This design was run with a modified .lib file in place of the original IHP SG13G2 PDK's. Gate delays, capacitances and power were changed (see the excerpt below), so these are not the results of the original IHP SG13G2. The PDK's .lef, .gds and wire RC files are unchanged.

**config.mk**
```make
export PLATFORM = ihp-sg13g2
export DESIGN_NAME = pw_entry_fsm
export DESIGN_NICKNAME = d
export VERILOG_FILES = /design/src/rtl/pw_entry_fsm.sv
export SDC_FILE = /design/constraint.sdc
export NUM_CORES = 1
export LEC_CHECK = 0
export BUFFER_PORTS_ARGS = -buffer_cell sg13g2_buf_4
export CORE_MARGIN = 24
export CORE_UTILIZATION = 50
export CTS_CLUSTER_SIZE = 7
export DETAILED_ROUTE_END_ITERATION = 6
export LIB_FILES = /design/modified/sg13g2_stdcell_typ_1p20V_25C.lib
export PLACE_DENSITY_LB_ADDON = 0.3
export SYNTH_ARGS = -nofsm -noshare
export SYNTH_HDL_FRONTEND = slang
export SYNTH_SLANG_ARGS = --single-unit
```
**constraint.sdc**
```tcl
create_clock -name clkin -period 4.85 [get_ports clkin]
set_clock_uncertainty 0.15 [all_clocks]
set_input_delay 0.485 -clock clkin [delete_from_list [all_inputs] [get_ports clkin]]
set_output_delay 0.485 -clock clkin [all_outputs]
set_load 0.02 [all_outputs]
```
**src/rtl/pw_entry_fsm.sv**
```systemverilog
// Four-press push-button password FSM feeding the character display (OUT) and LED timer control.
// Define PW_LOCKOUT_EN to add the LOCK state entered after MAX_FAIL consecutive failed entries.
module pw_entry_fsm #(
  parameter logic [1:0]  PW0            = 2'd0,
  parameter logic [1:0]  PW1            = 2'd1,
  parameter logic [1:0]  PW2            = 2'd3,
  parameter logic [1:0]  PW3            = 2'd2,
  parameter int unsigned HOLD_CYCLES    = 100_000_000,
  parameter int unsigned TIMEOUT_CYCLES = 500_000_000,
  parameter int unsigned LOCK_CYCLES    = 1_000_000_000,
  parameter int unsigned MAX_FAIL       = 3
) (
  input  logic       clkin,
  input  logic       reset,
  input  logic       a,
  input  logic       b,
  input  logic       c,
  input  logic       d,
  output logic [4:0] OUT,
  output logic       ledoff,
  output logic       unlocked,
  output logic       locked
);

  localparam int unsigned MAX_HT = (HOLD_CYCLES > TIMEOUT_CYCLES) ? HOLD_CYCLES : TIMEOUT_CYCLES;
`ifdef PW_LOCKOUT_EN
  typedef enum logic [2:0] {IDLE, ENTRY, OPEN, FAIL, LOCK} state_t;
  localparam int unsigned MAX_T = (LOCK_CYCLES > MAX_HT) ? LOCK_CYCLES : MAX_HT;
  localparam int          FW    = (MAX_FAIL < 1) ? 1 : $clog2(MAX_FAIL + 1);
`else
  typedef enum logic [2:0] {IDLE, ENTRY, OPEN, FAIL} state_t;
  localparam int unsigned MAX_T = MAX_HT;
`endif
  localparam int TW = $clog2(MAX_T + 1);

  localparam logic [TW-1:0] HOLD_LAST    = TW'(HOLD_CYCLES - 1);
  localparam logic [TW-1:0] TIMEOUT_LAST = TW'(TIMEOUT_CYCLES - 1);
`ifdef PW_LOCKOUT_EN
  localparam logic [TW-1:0] LOCK_LAST    = TW'(LOCK_CYCLES - 1);
  localparam logic [FW-1:0] FAIL_SAT     = FW'(MAX_FAIL);
  logic [FW-1:0] fail_cnt;
`endif

  state_t        state;
  logic [2:0]    digit_cnt;
  logic          mismatch;
  logic [TW-1:0] timer;
  logic [3:0]    level, prev, press;
  logic          armed;
  logic          press_any, multi, miss_now;
  logic [1:0]    idx, expected;

  // armed stays low for the first cycle after reset so a button held through reset is not a press.
  assign level     = {d, c, b, a};
  assign press     = armed ? (level & ~prev) : 4'b0000;
  assign press_any = |press;
  assign multi     = (press & (press - 4'd1)) != 4'd0;
  assign miss_now  = multi || (idx != expected);

  // NOTE: every always_comb output gets a default first, so no latch can be inferred.
  always_comb begin
    idx = 2'd0;
    for (int i = 0; i < 4; i++) begin
      if (press[i]) idx = 2'(i);
    end
    case (digit_cnt)
      3'd1:    expected = PW1;
      3'd2:    expected = PW2;
      3'd3:    expected = PW3;
      default: expected = PW0;
    endcase
  end

  // Display bundle {OUT, ledoff, unlocked} for the state being entered.
  function automatic logic [6:0] disp(state_t s, logic [2:0] cnt);
    case (s)
      ENTRY:   return {2'b00, cnt, 1'b0, 1'b0};
      OPEN:    return {5'd20, 1'b1, 1'b1};
      FAIL:    return {5'd21, 1'b1, 1'b0};
`ifdef PW_LOCKOUT_EN
      LOCK:    return {5'd22, 1'b1, 1'b0};
`endif
      default: return 7'd0;
    endcase
  endfunction

  // NOTE: sequential state uses non-blocking assignments only, and every register is reset.
  always_ff @(posedge clkin or posedge reset) begin
    if (reset) begin
      state                   <= IDLE;
      digit_cnt               <= 3'd0;
      mismatch                <= 1'b0;
      timer                   <= '0;
      prev                    <= 4'b0000;
      armed                   <= 1'b0;
      {OUT, ledoff, unlocked} <= 7'd0;
`ifdef PW_LOCKOUT_EN
      fail_cnt                <= '0;
      locked                  <= 1'b0;
`endif
    end else begin
      prev  <= level;
      armed <= 1'b1;
      case (state)
        IDLE: if (press_any) begin
          state                   <= ENTRY;
          digit_cnt               <= 3'd1;
          mismatch                <= miss_now;
          timer                   <= '0;
          {OUT, ledoff, unlocked} <= disp(ENTRY, 3'd1);
        end
        ENTRY: if (press_any) begin
          timer <= '0;
          if (digit_cnt == 3'd3) begin
            digit_cnt <= 3'd0;
            mismatch  <= 1'b0;
            if (mismatch || miss_now) begin
              state                   <= FAIL;
              {OUT, ledoff, unlocked} <= disp(FAIL, 3'd0);
`ifdef PW_LOCKOUT_EN
              if (fail_cnt != FAIL_SAT) fail_cnt <= fail_cnt + FW'(1);
`endif
            end else begin
              state                   <= OPEN;
              {OUT, ledoff, unlocked} <= disp(OPEN, 3'd0);
`ifdef PW_LOCKOUT_EN
              fail_cnt                <= '0;
`endif
            end
          end else begin
            digit_cnt               <= digit_cnt + 3'd1;
            mismatch                <= mismatch | miss_now;
            {OUT, ledoff, unlocked} <= disp(ENTRY, digit_cnt + 3'd1);
          end
        end else if (timer == TIMEOUT_LAST) begin
          state                   <= IDLE;
          digit_cnt               <= 3'd0;
          mismatch                <= 1'b0;
          timer                   <= '0;
          {OUT, ledoff, unlocked} <= disp(IDLE, 3'd0);
        end else begin
          timer <= timer + TW'(1);
        end
        OPEN, FAIL: if (timer == HOLD_LAST) begin
          timer <= '0;
`ifdef PW_LOCKOUT_EN
          if (state == FAIL && fail_cnt == FAIL_SAT) begin
            state                   <= LOCK;
            locked                  <= 1'b1;
            {OUT, ledoff, unlocked} <= disp(LOCK, 3'd0);
          end else
`endif
          begin
            state                   <= IDLE;
            {OUT, ledoff, unlocked} <= disp(IDLE, 3'd0);
          end
        end else begin
          timer <= timer + TW'(1);
        end
`ifdef PW_LOCKOUT_EN
        LOCK: if (timer == LOCK_LAST) begin
          state                   <= IDLE;
          timer                   <= '0;
          fail_cnt                <= '0;
          locked                  <= 1'b0;
          {OUT, ledoff, unlocked} <= disp(IDLE, 3'd0);
        end else begin
          timer <= timer + TW'(1);
        end
`endif
        default: begin
          state                   <= IDLE;
          digit_cnt               <= 3'd0;
          mismatch                <= 1'b0;
          timer                   <= '0;
          {OUT, ledoff, unlocked} <= 7'd0;
        end
      endcase
    end
  end

`ifndef PW_LOCKOUT_EN
  assign locked = 1'b0;
`endif

endmodule

```
**ihp-sg13g2_excerpts/config.mk**
```make
# Excerpt of ihp-sg13g2/config.mk
# The design's config.mk overrides what is set with ?=.
export DONT_USE_CELLS += \
sg13g2_lgcp_1 \
sg13g2_sighold \
sg13g2_slgcp_1 \
sg13g2_dfrbp_2
export IO_PLACER_V ?= Metal2
export IO_PLACER_H ?= Metal3
export MIN_ROUTING_LAYER    ?= Metal2
export MAX_ROUTING_LAYER    ?= Metal5
```
**ihp-sg13g2_excerpts/tech.lef**
```lef
# Excerpt of ihp-sg13g2/lef/sg13g2_tech.lef
LAYER Metal1
  TYPE ROUTING ;
  DIRECTION HORIZONTAL ;
  PITCH 0.42 ;
  WIDTH 0.16 ;
END Metal1
LAYER Metal2
  TYPE ROUTING ;
  DIRECTION VERTICAL ;
  PITCH 0.48 ;
  WIDTH 0.20 ;
END Metal2
LAYER Metal3
  TYPE ROUTING ;
  DIRECTION HORIZONTAL ;
  PITCH 0.42 ;
  WIDTH 0.20 ;
END Metal3
LAYER Metal4
  TYPE ROUTING ;
  DIRECTION VERTICAL ;
  PITCH 0.48 ;
  WIDTH 0.20 ;
END Metal4
LAYER Metal5
  TYPE ROUTING ;
  DIRECTION HORIZONTAL ;
  PITCH 0.42 ;
  WIDTH 0.20 ;
END Metal5
# Excerpt of ihp-sg13g2/lef/sg13g2_stdcell.lef
SITE CoreSite
  CLASS CORE ;
  SIZE 0.48 BY 3.78 ;
END CoreSite
```
**ihp-sg13g2_excerpts/setRC.tcl**
```tcl
# Excerpt of ihp-sg13g2/setRC.tcl
# Resistance in kohm and capacitance in pF, per um of wire. Final timing uses extracted values instead.
set_layer_rc -layer Metal2 -resistance 2.53519E-03 -capacitance 1.69121E-04
set_layer_rc -layer Metal3 -resistance 1.54329E-03 -capacitance 1.82832E-04
set_layer_rc -layer Metal4 -resistance 6.31424E-04 -capacitance 1.66454E-04
set_layer_rc -layer Metal5 -resistance 6.84051E-04 -capacitance 8.57431E-05
set_wire_rc -signal -resistance 2.07259E-03 -capacitance 1.73072E-04
set_wire_rc -clock -resistance 2.48603E-03 -capacitance 1.44812E-04
```
**ihp-sg13g2_excerpts/modified/cells.lib**
```liberty
/* Modified .lib (not the original IHP SG13G2 values) */
/* Excerpt of the modified library that the flow read. Cells: for some kinds of gate, the type with
   the most instances after synthesis of run 1. It also covers part of the worst setup path after
   synthesis of run 1. Some of that path's arcs have their delay table, with only the index points
   near the path's slews and loads. Of an arc's conditions, only those that set its delay on the
   path are kept. The other tables are samples, cut to their first index points. Other cells,
   attributes and tables are omitted. */
/* /design/modified/sg13g2_stdcell_typ_1p20V_25C.lib (modified) */
library (sg13g2_stdcell_typ_1p20V_25C) {
  delay_model : table_lookup;
  capacitive_load_unit (1,pf);
  leakage_power_unit : "1pW";
  time_unit : "1ns";
  voltage_unit : "1V";
  nom_voltage : 1.2;
  power_lut_template (POWER_7x7ds1) {
    variable_1 : input_transition_time;
    variable_2 : total_output_net_capacitance;
  }
  lu_table_template (TIMING_DELAY_7x7ds1) {
    variable_1 : input_net_transition;
    variable_2 : total_output_net_capacitance;
  }
  power_lut_template (passive_POWER_7x1ds1) {
    variable_1 : input_transition_time;
  }
  cell (sg13g2_a21o_1) {
    area : 12.7008;
    cell_leakage_power : 180.457;
    pin (X) {
      direction : "output";
      function : "((A1*A2)+B1)";
    }
    pin (A1) {
      direction : "input";
      capacitance : 0.00312522;
      rise_capacitance : 0.00311648;
      fall_capacitance : 0.00313397;
    }
    pin (A2) {
      direction : "input";
      capacitance : 0.00322844;
      rise_capacitance : 0.0032791;
      fall_capacitance : 0.00317777;
    }
    pin (B1) {
      direction : "input";
      capacitance : 0.00302637;
      rise_capacitance : 0.00310035;
      fall_capacitance : 0.00295241;
    }
  }
  cell (sg13g2_a21oi_2) {
    area : 14.5152;
    pin (Y) {
      direction : "output";
      function : "!((A1*A2)+B1)";
      timing () {
        related_pin : "A2";
        timing_sense : negative_unate;
        timing_type : combinational;
        cell_fall (TIMING_DELAY_7x7ds1) {
          index_1 ("0.0966, 0.174");
          index_2 ("0.001, 0.0468, 0.078");
          values ( \
            "0.104425, 0.266474, 0.364741", \
            "0.131688, 0.315522, 0.417854" \
          );
        }
      }
    }
    pin (A1) {
      direction : "input";
      capacitance : 0.006685;
      rise_capacitance : 0.00662183;
      fall_capacitance : 0.00674815;
    }
    pin (A2) {
      direction : "input";
      capacitance : 0.00699232;
      rise_capacitance : 0.00709706;
      fall_capacitance : 0.00688758;
    }
    pin (B1) {
      direction : "input";
      capacitance : 0.00648613;
      rise_capacitance : 0.0066489;
      fall_capacitance : 0.00632334;
    }
  }
  cell (sg13g2_and3_1) {
    area : 12.7008;
    cell_leakage_power : 129.063;
    pin (X) {
      direction : "output";
      function : "(A*B*C)";
      timing () {
        related_pin : "A";
        timing_sense : positive_unate;
        timing_type : combinational;
        cell_rise (TIMING_DELAY_7x7ds1) {
          index_1 ("0.0186, 0.0966, 0.174");
          index_2 ("0.001, 0.0234");
          values ( \
            "0.0952944, 0.175438", \
            "0.129002, 0.209687", \
            "0.15354, 0.235852" \
          );
        }
      }
    }
    pin (A) {
      direction : "input";
      capacitance : 0.00251036;
      rise_capacitance : 0.00250331;
      fall_capacitance : 0.0025174;
    }
    pin (B) {
      direction : "input";
      capacitance : 0.00248927;
      rise_capacitance : 0.00253096;
      fall_capacitance : 0.00244757;
    }
    pin (C) {
      direction : "input";
      capacitance : 0.00249726;
      rise_capacitance : 0.00255084;
      fall_capacitance : 0.00244367;
    }
  }
  cell (sg13g2_buf_1) {
    area : 7.2576;
    cell_leakage_power : 78.3251;
    pin (X) {
      direction : "output";
      function : "A";
    }
    pin (A) {
      direction : "input";
      capacitance : 0.00242183;
      rise_capacitance : 0.00245322;
      fall_capacitance : 0.00239043;
    }
  }
  cell (sg13g2_buf_4) {
    area : 14.5152;
    pin (X) {
      direction : "output";
      function : "A";
      timing () {
        related_pin : "A";
        timing_sense : positive_unate;
        timing_type : combinational;
        cell_fall (TIMING_DELAY_7x7ds1) {
          index_1 ("0.174, 0.3294, 0.6408");
          index_2 ("0.001, 0.0936");
          values ( \
            "0.229126, 0.352951", \
            "0.293745, 0.426483", \
            "0.37913, 0.529042" \
          );
        }
      }
    }
    pin (A) {
      direction : "input";
      capacitance : 0.0039613;
      rise_capacitance : 0.00412934;
      fall_capacitance : 0.00379327;
    }
  }
  cell (sg13g2_dfrbpq_1) {
    area : 48.9888;
    cell_leakage_power : 724.933;
    pin (Q) {
      direction : "output";
      function : "IQ";
      timing () {
        related_pin : "CLK";
        timing_sense : non_unate;
        timing_type : rising_edge;
        cell_rise (TIMING_DELAY_7x7ds1) {
          index_1 ("0.0186, 0.0966, 0.174");
          index_2 ("0.001, 0.0234");
          values ( \
            "0.314187, 0.445328", \
            "0.389705, 0.522001", \
            "0.4413, 0.573352" \
          );
        }
      }
    }
    pin (CLK) {
      direction : "input";
      capacitance : 0.00376676;
      rise_capacitance : 0.00403832;
      fall_capacitance : 0.00344995;
      internal_power () {
        rise_power (passive_POWER_7x1ds1) {
          index_1 ("0.0186, 0.0966, 0.174");
          values ( \
            "0.019111, 0.0184427, 0.0184883" \
          );
        }
      }
    }
    pin (D) {
      direction : "input";
      capacitance : 0.00193068;
      rise_capacitance : 0.00191696;
      fall_capacitance : 0.00194442;
    }
    pin (RESET_B) {
      direction : "input";
      capacitance : 0.00691786;
      rise_capacitance : 0.00693136;
      fall_capacitance : 0.0069066;
    }
    ff (IQ,IQN) {
      clear : "RESET_B'";
      clocked_on : "CLK";
      next_state : "D";
    }
  }
  cell (sg13g2_inv_1) {
    area : 5.4432;
    cell_leakage_power : 78.124;
    pin (Y) {
      direction : "output";
      function : "!(A)";
      timing () {
        related_pin : "A";
        timing_sense : negative_unate;
        timing_type : combinational;
        cell_rise (TIMING_DELAY_7x7ds1) {
          index_1 ("0.0186, 0.0966");
          index_2 ("0.001, 0.0234");
          values ( \
            "0.0267341, 0.110366", \
            "0.0517834, 0.165593" \
          );
        }
      }
    }
    pin (A) {
      direction : "input";
      capacitance : 0.00329757;
      rise_capacitance : 0.00335708;
      fall_capacitance : 0.00323807;
    }
  }
  cell (sg13g2_mux2_1) {
    area : 18.144;
    cell_leakage_power : 174.901;
    pin (X) {
      direction : "output";
      function : "(!S*A0)+(S*A1)";
      timing () {
        related_pin : "A0";
        timing_sense : positive_unate;
        timing_type : combinational;
        cell_rise (TIMING_DELAY_7x7ds1) {
          index_1 ("0.0186, 0.0966");
          index_2 ("0.001, 0.0234");
          values ( \
            "0.0816506, 0.154637", \
            "0.118354, 0.191684" \
          );
        }
      }
    }
    pin (A0) {
      direction : "input";
      capacitance : 0.0025303;
      rise_capacitance : 0.00256894;
      fall_capacitance : 0.00249165;
    }
    pin (A1) {
      direction : "input";
      capacitance : 0.002625;
      rise_capacitance : 0.00266348;
      fall_capacitance : 0.00258651;
    }
    pin (S) {
      direction : "input";
      capacitance : 0.00459578;
      rise_capacitance : 0.0046379;
      fall_capacitance : 0.00455367;
    }
  }
  cell (sg13g2_nand2_1) {
    area : 7.2576;
    cell_leakage_power : 57.6844;
    pin (Y) {
      direction : "output";
      function : "!(A*B)";
      timing () {
        related_pin : "A";
        timing_sense : negative_unate;
        timing_type : combinational;
        cell_rise (TIMING_DELAY_7x7ds1) {
          index_1 ("0.0186, 0.0966");
          index_2 ("0.001, 0.0234, 0.039");
          values ( \
            "0.0272616, 0.104232, 0.156115", \
            "0.0524467, 0.155416, 0.209149" \
          );
        }
      }
    }
    pin (A) {
      direction : "input";
      capacitance : 0.0026262;
      rise_capacitance : 0.00266415;
      fall_capacitance : 0.00258824;
    }
    pin (B) {
      direction : "input";
      capacitance : 0.00271009;
      rise_capacitance : 0.00281739;
      fall_capacitance : 0.00260278;
    }
  }
  cell (sg13g2_nor2_1) {
    area : 7.2576;
    cell_leakage_power : 71.3142;
    pin (Y) {
      direction : "output";
      function : "!(A+B)";
      timing () {
        related_pin : "B";
        timing_sense : negative_unate;
        timing_type : combinational;
        cell_fall (TIMING_DELAY_7x7ds1) {
          index_1 ("0.0966, 0.174, 0.3294");
          index_2 ("0.001, 0.0234");
          values ( \
            "0.0786176, 0.218001", \
            "0.0992694, 0.280566", \
            "0.125342, 0.374117" \
          );
        }
      }
      internal_power () {
        related_pin : "B";
        rise_power (POWER_7x7ds1) {
          index_1 ("0.0186, 0.0966");
          index_2 ("0.001, 0.0234");
          values ( \
            "0.00283408, 0.00336417", \
            "0.00272824, 0.0030428" \
          );
        }
      }
    }
    pin (A) {
      direction : "input";
      capacitance : 0.0031319;
      rise_capacitance : 0.00310255;
      fall_capacitance : 0.00316126;
    }
    pin (B) {
      direction : "input";
      capacitance : 0.00300663;
      rise_capacitance : 0.00308255;
      fall_capacitance : 0.0029307;
    }
  }
  cell (sg13g2_o21ai_1) {
    area : 9.072;
    cell_leakage_power : 134.238;
    pin (Y) {
      direction : "output";
      function : "!((A1+A2)*B1)";
      timing () {
        related_pin : "A1";
        timing_sense : negative_unate;
        timing_type : combinational;
        cell_rise (TIMING_DELAY_7x7ds1) {
          index_1 ("0.0186, 0.0966");
          index_2 ("0.001, 0.0234");
          values ( \
            "0.124325, 0.415946", \
            "0.177348, 0.47622" \
          );
        }
      }
    }
    pin (A1) {
      direction : "input";
      capacitance : 0.00300068;
      rise_capacitance : 0.00308312;
      fall_capacitance : 0.00291824;
    }
    pin (A2) {
      direction : "input";
      capacitance : 0.00297313;
      rise_capacitance : 0.00313951;
      fall_capacitance : 0.00280676;
    }
    pin (B1) {
      direction : "input";
      capacitance : 0.00285657;
      rise_capacitance : 0.00293666;
      fall_capacitance : 0.00277648;
    }
  }
  cell (sg13g2_or2_1) {
    area : 9.072;
    cell_leakage_power : 113.746;
    pin (X) {
      direction : "output";
      function : "(A+B)";
    }
    pin (A) {
      direction : "input";
      capacitance : 0.00330813;
      rise_capacitance : 0.00329546;
      fall_capacitance : 0.00332077;
    }
    pin (B) {
      direction : "input";
      capacitance : 0.00307814;
      rise_capacitance : 0.00314761;
      fall_capacitance : 0.00300866;
    }
  }
  cell (sg13g2_or4_1) {
    area : 14.5152;
    pin (X) {
      direction : "output";
      function : "(A+B+C+D)";
      timing () {
        related_pin : "D";
        timing_sense : positive_unate;
        timing_type : combinational;
        cell_rise (TIMING_DELAY_7x7ds1) {
          index_1 ("0.174, 0.3294");
          index_2 ("0.001, 0.0234, 0.039");
          values ( \
            "0.154488, 0.244555, 0.301595", \
            "0.197632, 0.292, 0.348985" \
          );
        }
      }
    }
    pin (A) {
      direction : "input";
      capacitance : 0.00346772;
      rise_capacitance : 0.00348537;
      fall_capacitance : 0.00345007;
    }
    pin (B) {
      direction : "input";
      capacitance : 0.00334618;
      rise_capacitance : 0.00339322;
      fall_capacitance : 0.00329916;
    }
    pin (C) {
      direction : "input";
      capacitance : 0.00330228;
      rise_capacitance : 0.0033706;
      fall_capacitance : 0.00323398;
    }
    pin (D) {
      direction : "input";
      capacitance : 0.00319227;
      rise_capacitance : 0.003332;
      fall_capacitance : 0.00305253;
    }
  }
  cell (sg13g2_tiehi) {
    area : 7.2576;
    cell_leakage_power : 66.776;
    pin (L_HI) {
      direction : "output";
      function : "1";
    }
  }
  cell (sg13g2_xnor2_1) {
    area : 14.5152;
    cell_leakage_power : 157.761;
    pin (Y) {
      direction : "output";
      function : "!(A^B)";
      timing () {
        related_pin : "B";
        timing_sense : positive_unate;
        timing_type : combinational;
        when : "A";
        cell_rise (TIMING_DELAY_7x7ds1) {
          index_1 ("0.174, 0.3294, 0.6408");
          index_2 ("0.001, 0.0234, 0.039");
          values ( \
            "0.23484, 0.368445, 0.452232", \
            "0.293038, 0.431461, 0.514845", \
            "0.374086, 0.525441, 0.609179" \
          );
        }
      }
      internal_power () {
        related_pin : "B";
        rise_power (POWER_7x7ds1) {
          index_1 ("0.0186, 0.0966, 0.174");
          index_2 ("0.001, 0.0234");
          values ( \
            "0.00811375, 0.00808003", \
            "0.00776982, 0.00793062", \
            "0.00777551, 0.00794484" \
          );
        }
      }
    }
    pin (A) {
      direction : "input";
      capacitance : 0.0059591;
      rise_capacitance : 0.00599428;
      fall_capacitance : 0.00592392;
    }
    pin (B) {
      direction : "input";
      capacitance : 0.00539361;
      rise_capacitance : 0.00541619;
      fall_capacitance : 0.00537103;
    }
  }
}
```
The following results are with the modified .lib, not the original.
* After elaboration in Yosys (flattened, before gate mapping) *
Cells that the tools add are included.

storage, ports and cells
  register bits after elaboration = 48
  latch bits = 0
  RAM bits = 0
  bits in read-only memories = 0
  input port bits = 6
  output and inout bits = 8
  word-level logic and storage cells = 80
  memories kept = 0

cells by class
  add/sub/neg operators = 3
  multipliers = 0
  div/mod/pow operators = 0
  $lt $le $gt $ge = 0
  equality and inequality tests = 13
  shifts and indexed selects = 0
  mux-type cells = 41
  bitwise operators = 5
  reductions and logical operators = 9

operators by type and width
  operator               count
  $mux 29                4
  $pmux 29 s3            1
  $add 29x1->29 const B  1
  $eq 29x27->1 const B   1
  $eq 29x29->1 const B   1
  $mux 5                 5
  $mux 3                 7
  $pmux 3 s3             2
  $pmux 5 s3             1
  $mux 1                 14
  $eq 3x2->1 const B     4
  $pmux 1 s3             3
  $and 4x4->4            2
  $eq 3x1->1 const B     2
  $ne 3x3->1 const B     2
  $pmux 2 s3             1
  $reduce_and 3->1       2
  $mux 2                 2
  $mux 4                 1
  $ne 2x2->1 const B     2
  $not 4->4              1
  $reduce_and 4->1       1
  $reduce_bool 4->1      1
  $reduce_or 4->1        1
  8 further kinds        9

* Depth between registers and ports, before layout *
Gate-level depths: netlist of run 1.

  depth after elaboration = 13
  gate-level depth with buffers = 8
  depth with buffers taken out = 6

* Least setup slack after synthesis of run 1 *
No wires, ideal clock.

  path type = input to register
  start = input c
  end = register timer[17]
  setup time = 0.296 ns
  data arrival time = 2.024 ns
  required time = 4.404 ns
  slack = 2.380 ns
  stages on the path = 7
  path buffers = 1
  cells stage by stage = nor2b_2 or4_1 a21oi_2 buf_4 nor3_1 xnor2_1 nor2_1

between the ends
  word-level cells in the longest chain between the ends = 5
  elaborated cells between the ends (all ways) = 6
  classes of those cells = 1 x eq/ne; 3 x mux; 1 x bitwise; 1 x reduce/logical

ends and longest elaborated chain
  element                 RTL line  text
  start: declaration      17        input logic c,
  $and 4x4->4 *           55        assign press = armed ? (level & ~prev) : 4'b0000;
  $mux 4 *                55
  $reduce_or 4->1 *       56        assign press_any = |press;
  $mux 29                 112       ENTRY: if (press_any) begin
  $pmux 29 s3             104       case (state)
  end signal: assignment  142       timer <= timer + TW'(1);
  end signal: assignment  158       timer <= timer + TW'(1);
  end: declaration        47        logic [TW-1:0] timer;

Every way passes the cells marked *; elsewhere a longest branch is shown, timed or not.
A chain may end at the register's enable or synchronous reset.

* Worst setup path after layout of run 1 *
  start = input b
  end = register timer[22]

between the ends
  word-level cells in the longest chain between the ends = 5
  elaborated cells between the ends (all ways) = 6
  classes of those cells = 1 x eq/ne; 3 x mux; 1 x bitwise; 1 x reduce/logical

ends and longest elaborated chain
  element             RTL line  text
  start: declaration  16        input logic b,
  $and 4x4->4 *       55
  $mux 4 *            55
  $reduce_or 4->1 *   56
  $mux 29             112
  $pmux 29 s3         104

Marked as above.

* Use of the excerpt's cells after synthesis of run 1 *
instances and area
  library cell                   count  area (sq um)
  dfrbpq_1                       45     2204.5
  nor2_1                         38     275.8
  nand2_1                        19     137.9
  xnor2_1                        17     246.8
  inv_1                          17     92.5
  o21ai_1                        14     127.0
  a21o_1                         7      88.9
  or2_1                          5      45.4
  buf_1                          5      36.3
  and3_1                         3      38.1
  mux2_1                         2      36.3
  buf_4                          2      29.0
  a21oi_2                        1      14.5
  or4_1                          1      14.5
  tiehi                          1      7.3
  types not in the excerpt (20)  96     1066.8
  all cells                      273    4461.5

* Cell delays on the worst setup path before layout of run 1 *
No wires, ideal clock.

start of the path
  path type = input to register
  arrival at the input port = 0.4850 ns

arc by arc
  library cell  timing arc  transitions   input transition (ns)  fanout  load (pF)  arc delay (ns)
  nor2b_2       B_N -> Y    rise -> rise  0.0000                 5       0.0212     0.2349
  or4_1         D -> X      rise -> rise  0.1971                 4       0.0156     0.2199
  a21oi_2       A2 -> Y     rise -> fall  0.1008                 8       0.0254     0.1930
  buf_4         A -> X      fall -> fall  0.1907                 10      0.0292     0.2741
  nor3_1        A -> Y      fall -> rise  0.0794                 1       0.0054     0.2479
  xnor2_1       B -> Y      rise -> rise  0.2167                 1       0.0031     0.2634
  nor2_1        B -> Y      rise -> fall  0.1705                 1       0.0019     0.1059

at the end point
  data arrival time = 2.0241 ns
  required time = 4.4044 ns
  slack = 2.3803 ns

The following results are with the modified .lib, not the original.
==> results_dict.tcl, run 1 <==
set metrics [dict create \
    grt_pass1_wl_mm 11.55 \
    core_area_sq_mm 0.008535 \
    period_share 0.7370 \
    via_per_inst 6.174 \
    synth_cell_types 35 \
    die_area_sq_mm 0.02029 \
    clock_latency_ps 500 \
    grt_usage 0.05037 \
    syn_inst 273 \
    wl_mm 6.790 \
    antenna_cells 0 \
    fin_util 0.5695 \
    synth-seq-cells 45 \
    drv_fanout 0 \
    yosysWarningCount 1 \
    rows 24 \
    p_comb_frac 0.133 \
    cp.arrival_ps 3620 \
    criticalPathCategory "in2reg" \
    worst_slew_pin_slew_ps 781.4 \
    fin_nets 310 \
    cts_setup_buffers 0 \
    fin_setup_tns_ps 0 \
    min_path_type "in2async" \
    grt_max_degree 9 \
    place_congestion 0.4496 \
    endpoint_kind "flop" \
    cts_hold_buf 4 \
    die_h_um 142.5 \
    drv_cap 0 \
    grt_pass1_vias 2016 \
    synthFlopType "dfrbpq_1" \
    rsz0062_at_grt "no" \
    avgSynthCellArea_sq_um 16.34 \
    antenna_found_initial 0 \
    cts.repair.resized 0 \
    place_ws_ps 1411 \
    clockRootBuffer "buf_4" \
    setup_viol 0 \
    ant_nets 0 \
    max-slew-margin-rel 0.6884 \
    portBuffers 11 \
    seqPwrFrac 0.711 \
    cp_max_fo 8 \
    synth_area_sq_mm 0.004462 \
    grt_overflow 0 \
    ys_seq_area_frac 0.4941 \
    leakage_nw 280.5 \
    crit_required_ps 4890 \
    routedWlPerCell_um 22.26 \
    clock-sinks 45 \
    p_sw_frac 0.1573 \
    die_w_um 142.5 \
    drive_gt1_frac 0.1016 \
    setup_slack_ps 1276 \
    clkPwrFrac 0.156 \
    slew_violations 0 \
    mostFrequentLayoutCell "dfrbpq_1" \
    final_cell_mix "45 x dfrbpq_1, 38 x nor2_1, 23 x buf_4" \
    switchingPower_mw 0.2172 \
    n_fill_cell 469 \
    hpwl_mm 5.176 \
    vias 1883 \
    syn2layout_area_growth_pct 8.947 \
    status "finished clean" \
    p_int_mw 1.163 \
    multi_input_area_sq_mm 0.002034 \
    cellPowerDensity_mw_per_mm2 284.0 \
    start_util 0.5227 \
    clock_path_buffers 2 \
    tritoncts "done" \
    peakVddDrop_uv 1872 \
    finalCriticalPeriod_ps 3574 \
    drt_iter0_drc 103 \
    io_pins 14 \
    cts_inserted_buffers 9 \
    cp-start-kind "input pin" \
    taps 0 \
    hold_viol 0 \
    clk_pin_slew_ps 100 \
    register_area_sq_mm 0.002205 \
    h-tree-depth 3 \
    fmax_ghz 0.2798 \
    drt_first_pass_iters 4 \
    drc 0 \
]
stage by stage:
stage                     hold WS (ps)  std cells  power [mW]  cell area (sq um)
after floorplan                  399.8        274       1.135               4469
after global placement           450.4        289       1.182               4621
after detailed placement         450.0        289       1.186               4621
after CTS                        406.4        305       1.384               4861
after global routing             373.8        305       1.423               4861
final                            396.9        305       1.381               4861
sequential cells by signal, indices dropped and copies added, names as in the netlist:
name / cells
prev: 4
armed: 1
OUT: 4
timer: 29
unlocked: 1
mismatch: 1
digit_cnt: 3
state: 2
cells by family after synthesis:
kind of cell           synth area share
other                          0.003253
XOR/XNOR                        0.09435
flip-flops                       0.4941
buffers and inverters           0.04677
multiplexers                   0.008134
AND/OR/NAND/NOR                  0.2745
AO/OA/AOI/OAI                   0.07887
synth_stat cells, types with 2 or more instances:
library cell / number / share of area
nor4_2: 3 / 0.015
inv_1: 17 / 0.021
o21ai_1: 14 / 0.028
a21o_1: 7 / 0.020
dfrbpq_1: 45 / 0.49
buf_4: 2 / 0.0065
nor4_1: 8 / 0.020
a221oi_1: 3 / 0.0098
or2_1: 5 / 0.010
buf_1: 5 / 0.0081
and2_1: 2 / 0.0041
nand4_1: 10 / 0.024
xnor2_1: 17 / 0.055
a21oi_1: 5 / 0.010
nor2_1: 38 / 0.062
and3_1: 3 / 0.0085
nand2_1: 19 / 0.031
nand2b_1: 8 / 0.016
nand3_1: 18 / 0.037
mux2_1: 2 / 0.0081
a22oi_1: 3 / 0.0073
nor2b_1: 2 / 0.0041
nor2b_2: 3 / 0.0085
buf_2: 3 / 0.0061
xor2_1: 12 / 0.039
nor3_1: 10 / 0.020
layout make-up:
cell class                      count  area share
Tie cell                            3    0.004479
Multi-Input combinational cell    198      0.4184
Inverter                           17     0.01904
Clock buffer                       12     0.03583
Timing Repair Buffer               30     0.06868
Sequential cell                    45      0.4535
routing by layer:
| layer | global-route usage | routed length, um | vias up |
|---|---|---|---|
| Metal4 | 0 | 68 | 0 |
| Metal2 | 0.1197 | 3662 | 833 |
| Metal5 | 0 | 0 | - |
| Metal1 | - | - | 1028 |
| Metal3 | 0.08552 | 3059 | 22 |
final timing paths:
| path | endpoint | cells past startpoint | slack (ps) | start |
|---|---|---|---|---|
| min | timer[0] | 2 | 400 | reset |
| min in group clkin | unlocked | 2 | 510 | unlocked |
| max | timer[22] | 10 | 1280 | b |
| max reg2reg | state[0] | 7 | 1440 | timer[1] |
| max in group asynchronous | timer[24] | 4 | 2870 | reset |
| min reg2reg | unlocked | 2 | 510 | unlocked |
critical path: stages:
cell           delay [ps]
dlygate4sd3_1         660
buf_4                 230
nor2b_2               280
or4_1                 270
a21oi_2               190
buf_1                 320
buf_1                 340
nor4_1                400
xnor2_1               310
nor2_1                120
power by group through the flow:
stage / clock, mW / combinational [mW] / sequential, mW
2_1_floorplan: 0 / 0.129 / 1.01
3_3_place_gp: 0 / 0.178 / 1.00
3_5_place_dp: 0 / 0.180 / 1.01
4_1_cts: 0.219 / 0.184 / 0.981
5_1_grt: 0.236 / 0.202 / 0.985
6_report: 0.216 / 0.183 / 0.981
(Power assumes the default switching activity.)
==> run 2: changes to the inputs <==
--- a/config.mk
+++ b/config.mk
@@ -5,6 +5,7 @@
 export SDC_FILE = /design/constraint.sdc
 export NUM_CORES = 1
 export LEC_CHECK = 0
+export ABC_AREA = 1
 export BUFFER_PORTS_ARGS = -buffer_cell sg13g2_buf_4
 export CORE_MARGIN = 24
 export CORE_UTILIZATION = 50
==> constraint.sdc (replaced) <==
create_clock -name clkin -period 3.7 [get_ports clkin]
set_clock_uncertainty 0.15 [all_clocks]
set_input_delay 0.37 -clock clkin [delete_from_list [all_inputs] [get_ports clkin]]
set_output_delay 0.37 -clock clkin [all_outputs]
set_load 0.02 [all_outputs]
The following results are with the modified .lib, not the original.
==> results_dict.tcl, run 2 <==
set metrics [dict create \
    status "finished clean" \
    max-slew-margin-rel 0.7961 \
    clockRootBuffer "buf_4" \
    synth_top_area_share 0.5002 \
    grt_usage 0.05264 \
    clock_path_buffers 2 \
    fin_setup_tns_ps 0 \
    crit_end "timer[14]" \
    cp_max_fo 8 \
    peakVddDrop_uv 2782 \
    taps 0 \
    cellPowerDensity_mw_per_mm2 285.4 \
    p_sw_frac 0.1024 \
    cts_inserted_buffers 9 \
    yosys-mux-area-fraction 0 \
    avgSynthCellArea_sq_um 13.99 \
    die_w_um 141.9 \
    p_comb_frac 0.018 \
    seqPwrFrac 0.775 \
    cts_setup_buffers 0 \
    synth_cell_types 31 \
    synthFlopType "dfrbpq_1" \
    yosysWarningCount 1 \
    fin_util 0.5673 \
    start_util 0.5190 \
    wl_metal2_mm 3.683 \
    drt_first_pass_iters 4 \
    fin_nets 352 \
    clock_latency_ps 480 \
    clock-sinks 45 \
    yosys-top-cells-area "dfrbpq_1 50%, nand2_1 11%, inv_1 8.2%, nand3_1 7.4%, nand2b_1 3.5%" \
    wl_mm 7.154 \
    routedWlPerCell_um 20.62 \
    grt_overflow 0 \
    synth_comb_area_leader "simple AND/OR/NAND/NOR gates" \
    antenna_cells 0 \
    syn_inst 315 \
    hpwl_mm 5.571 \
    grt_pass1_wl_mm 11.75 \
    synth_most_common_cell "nand2_1" \
    worstReg2RegStart "armed" \
    core_area_sq_mm 0.008491 \
    critPathMaxStageDelay_ps 650 \
    multi_input_area_sq_mm 0.001731 \
    top_register "timer" \
    vias 1991 \
    io_pins 14 \
    hold_viol 0 \
    grt_max_degree 9 \
    rsz0062_at_grt "no" \
    fmax_ghz 0.3380 \
    tritoncts "done" \
    setup_viol 0 \
    die_area_sq_mm 0.02013 \
    synth_compound_area_frac 0.03582 \
    grt_pass1_vias 2034 \
    min_path_type "in2async" \
    cp-startpoint "d" \
    rows 24 \
    cp.arrival_ps 3070 \
    final_cell_mix "68 x nand2_1, 66 x inv_1, 45 x dfrbpq_1" \
    n_fill_cell 490 \
    regToRegEndpoint "timer[14]" \
    portBuffers 11 \
    drv_fanout 0 \
    cp-start-kind "input pin" \
    leakage_nw 280.9 \
    slowest_stage "dlygate4sd3_1" \
    p_int_mw 1.234 \
    antenna_found_initial 0 \
    clk_pin_slew_ps 100 \
    worst_slew_pin_slew_ps 511.3 \
    drv_cap 0 \
    drive_gt1_frac 0.1095 \
    endpoint_kind "flop" \
    clkPwrFrac 0.207 \
    path_cells "dlygate4sd3_1 -> buf_4 -> nand3b_1 -> nand2_2 -> nor2_2 -> nand2_2 -> buf_1 -> nand3_1 -> inv_1 -> nand2_1 -> nor2_2 -> nand2_1 -> nand2b_1 -> nand3_1 -> inv_1" \
    synth.largest_area_cell "dfrbpq_1" \
    synthXorXnorAreaFrac 0.009881 \
    mostFrequentLayoutCell "nand2_1" \
    ys_seq_area_frac 0.5002 \
    drt_iter0_drc 118 \
    ff2ff_setup_slack_ps 960 \
    ant_nets 0 \
    metal4_length_um 139 \
    die_h_um 141.9 \
    power_mw 1.375 \
    worstRegToRegCells 13 \
    syn2layout_area_growth_pct 9.304 \
    switchingPower_mw 0.1408 \
    finalCriticalPeriod_ps 2959 \
    synth-seq-cells 45 \
    period_share 0.7996 \
    crit_required_ps 3810 \
    drc 0 \
    h-tree-depth 3 \
    slew_violations 0 \
    via_per_inst 5.738 \
    synth_area_sq_mm 0.004407 \
    yosys.area_share.simple 0.3471 \
    register_area_sq_mm 0.002205 \
    dr_wl_metal3_mm 3.331 \
    criticalPathCategory "in2reg" \
    largest_reg_flops 29 \
    place_congestion 0.4688 \
    synthTopCellsByCount "68 x nand2_1, 66 x inv_1, 45 x dfrbpq_1" \
]
run 2: cell types whose count changed after synthesis, sizes merged, moves of 5 or more:
cell    delta
nor2      -28
nor3       -7
nor4       -7
nand2b    +10
xnor2     -16
nand2     +55
nand3     +18
xor2      -10
o21ai      -5
a21o       -5
inv       +52
run 2: what timing repair did:
item | CTS | global route
endpoints found under the hold margin | 4 | 0
resized for setup | 0 | 0
hold buffers | 4 | 0
run 2: metal layers:
| metal | up-vias | part of all wire | global-route usage |
|---|---|---|---|
| Metal1 | 1072 | - | - |
| Metal5 | - | 0 | 0 |
| Metal3 | 41 | 0.47 | 0.08669 |
| Metal2 | 878 | 0.51 | 0.1284 |
| Metal4 | 0 | 0.019 | 0 |
run 2: worst min path at each step:
stage	startpoint	endpoint	slack, ps	depth (start not counted)
global route	reset	state[0]	280	2
CTS	reset	state[0]	280	2
detailed placement	OUT[1]	OUT[1]	390	2
finish	reset	state[0]	280	2
global placement	OUT[1]	OUT[1]	390	2
floorplan	a	prev[0]	280	0
run 2: logic make-up (layout without fill, tap and decap cells):
family	after synthesis	after routing
other	2	3
flip-flops	45	45
AND/OR/NAND/NOR	173	173
XOR/XNOR	3	3
buffers and inverters	76	107
AO/OA/AOI/OAI	16	16
run 2: stage by stage:
stage	hold slack, ps	worst slack (ps)	area (sq um)	instances
after floorplan	284.8	1125	4414	316
after global placement	394.9	1022	4578	331
after detailed placement	389.5	999.2	4578	331
after CTS	278.2	800.1	4817	347
after global routing	275.2	538.1	4817	347
final	276.7	741.4	4817	347
run 2: worst max-delay path, delay by kind of cell:
family                 cells  cell delay [ps]
buffers and inverters      5             1380
and+or+nand+nor           10             1320
run 2: power by group through the flow:
stage | clock network (mW) | logic (mW) | registers [mW]
3_3_place_gp | 0 | 0.0215 | 1.09
6_report | 0.284 | 0.0253 | 1.07
2_1_floorplan | 0 | 0.0133 | 1.10
5_1_grt | 0.311 | 0.0284 | 1.06
4_1_cts | 0.290 | 0.0255 | 1.06
3_5_place_dp | 0 | 0.0220 | 1.09
run 2: area by class of cell:
class                      count  share of cell area
inverter                      69             0.07910
multi-input combinational    192              0.3593
clock buffer                  12             0.03616
timing repair buffer          26             0.06328
tie                            3            0.004520
sequential                    45              0.4576
==> run 3: changes to the inputs <==
--- a/config.mk
+++ b/config.mk
@@ -5,7 +5,7 @@
 export SDC_FILE = /design/constraint.sdc
 export NUM_CORES = 1
 export LEC_CHECK = 0
-export ABC_AREA = 1
+export ABC_AREA = 0
 export BUFFER_PORTS_ARGS = -buffer_cell sg13g2_buf_4
 export CORE_MARGIN = 24
 export CORE_UTILIZATION = 50
==> constraint.sdc (replaced) <==
create_clock -name clkin -period 2.8 [get_ports clkin]
set_clock_uncertainty 0.15 [all_clocks]
set_input_delay 0.28 -clock clkin [delete_from_list [all_inputs] [get_ports clkin]]
set_output_delay 0.28 -clock clkin [all_outputs]
set_load 0.02 [all_outputs]
The following results are with the modified .lib, not the original.
==> results_dict.tcl, run 3 (same netlist as run 1, synthesis figures left out) <==
set metrics [dict create \
    status "finished clean" \
    dp_cells 310 \
    fin_nets 345 \
    drt_iter0_drc 116 \
    io_pins 14 \
    wl_mm 8.119 \
    clock_path_buffers 2 \
    die_area_sq_mm 0.02029 \
    drive_gt1_frac 0.1912 \
    grt_pass1_wl_mm 12.39 \
    finalCriticalPeriod_ps 2799 \
    crit_family "simple AND/OR/NAND/NOR gates" \
    drv_cap 0 \
    cts_inserted_buffers 9 \
    timing.hold.ws_ps 320.7 \
    tritoncts "done" \
    finalInstanceArea_sq_mm 0.005309 \
    grt_overflow 0 \
    critPathMaxStageDelay_ps 550 \
    via_per_inst 6.218 \
    cp.arrival_ps 2870 \
    die_w_um 142.5 \
    leakage_nw 250.5 \
    setup_viol 0 \
    worst_slew_pin_slew_ps 535.1 \
    final_cell_mix "41 x buf_1, 38 x nor2_1, 35 x dfrbpq_1" \
    fin_setup_tns_ps 0 \
    grt_pass1_vias 2128 \
    hpwl_mm 5.728 \
    antenna_found_initial 0 \
    critPathMostFrequentCell "nor4_2" \
    min_path_type "in2async" \
    routedWlPerCell_um 23.88 \
    drt_first_pass_iters 4 \
    rows 24 \
    path_cells "nand4_1 -> nor4_2 -> nand2_2 -> nor4_2 -> xnor2_1 -> nor2_1" \
    slew_violations 0 \
    rsz0062_at_grt "yes" \
    clock-sinks 45 \
    worstRegToRegCells 6 \
    fmax_ghz 0.3573 \
    peakVddDrop_uv 6072 \
    clk_pin_slew_ps 100 \
    hold_viol 0 \
    period_share 0.9996 \
    grt_usage 0.05450 \
    die_h_um 142.5 \
    cp-start-kind "flop" \
    vias 2114 \
    criticalPathCategory "reg2reg" \
    h-tree-depth 3 \
    grt_max_degree 9 \
    power_mw 2.453 \
    top_register "timer" \
    endpoint_kind "flop" \
    taps 0 \
    cellPowerDensity_mw_per_mm2 462.1 \
    ant_nets 0 \
    syn2layout_area_growth_pct 18.99 \
    drc 0 \
    portBuffers 11 \
    clockRootBuffer "buf_4" \
    antenna_cells 0 \
    cp_max_fo 5 \
    start_util 0.5227 \
    crit_cells 6 \
    largest_reg_flops 29 \
    crit_required_ps 2870 \
    clock_latency_ps 500 \
    cp.buffers_inverters 0 \
    mostFrequentLayoutCell "buf_1" \
    stdcell_count 340 \
    place_area_sq_mm 0.004810 \
    max-slew-margin-rel 0.7866 \
    slowest_stage "nor4_2" \
    place_congestion 0.4490 \
    drv_fanout 0 \
    core_area_sq_mm 0.008535 \
]
==> run 3: what timing repair did <==
action,in CTS,in global routing
hold buffers,4,0
hold endpoints to repair,4,0
endpoints found under the setup margin,1,25
pin swaps,0,12
setup buffers,0,14
gates cloned,0,0
gates resized for setup,1,29
==> run 3: power breakdown <==
part           internal (mW)  switching [mW]
Sequential              1.66          0.0415
Combinational          0.182           0.189
Clock                  0.209           0.173
Total                   2.05           0.403
==> run 3: area by class of cell <==
class                      count  area, sq um
fill                         460         3226
tie                            3        21.77
timing repair buffer          65        647.7
inverter                      17        92.53
clock buffer                  12        174.2
multi-input combinational    198         2150
sequential                    45         2223
==> run 3: worst register-to-register path, stage by stage, from the launching register on <==
cell and delay, ps:
dfrbpq_2 440, nand4_1 280, nor4_2 550, nand2_2 310
nor4_2 330, xnor2_1 320, nor2_1 150
==> run 3: final timing paths <==
path,start,endpoint,slack (ps)
max,timer[14],timer[24],1
min,reset,armed,320
max reg2reg,timer[14],timer[24],1
min reg2reg,mismatch,mismatch,510
max in group asynchronous,reset,timer[8],1390
min in group clkin,a,prev[0],490
==> run 3: per-layer routing <==
layer | GRT usage | vias to the layer above | routed length, um
Metal1 | - | 1103 | -
Metal2 | 0.1317 | 959 | 4412
Metal3 | 0.09083 | 52 | 3507
Metal4 | 0 | 0 | 198
Metal5 | 0 | - | 0
==> run 3: stage by stage <==
step | setup WS (ps) | util
floorplan | 315.2 | -
global placement | 43.81 | 0.5636
detailed placement | -18.97 | 0.5636
CTS | 3.269 | 0.5918
global route | -146.8 | 0.6220
finish | 1.056 | 0.6220
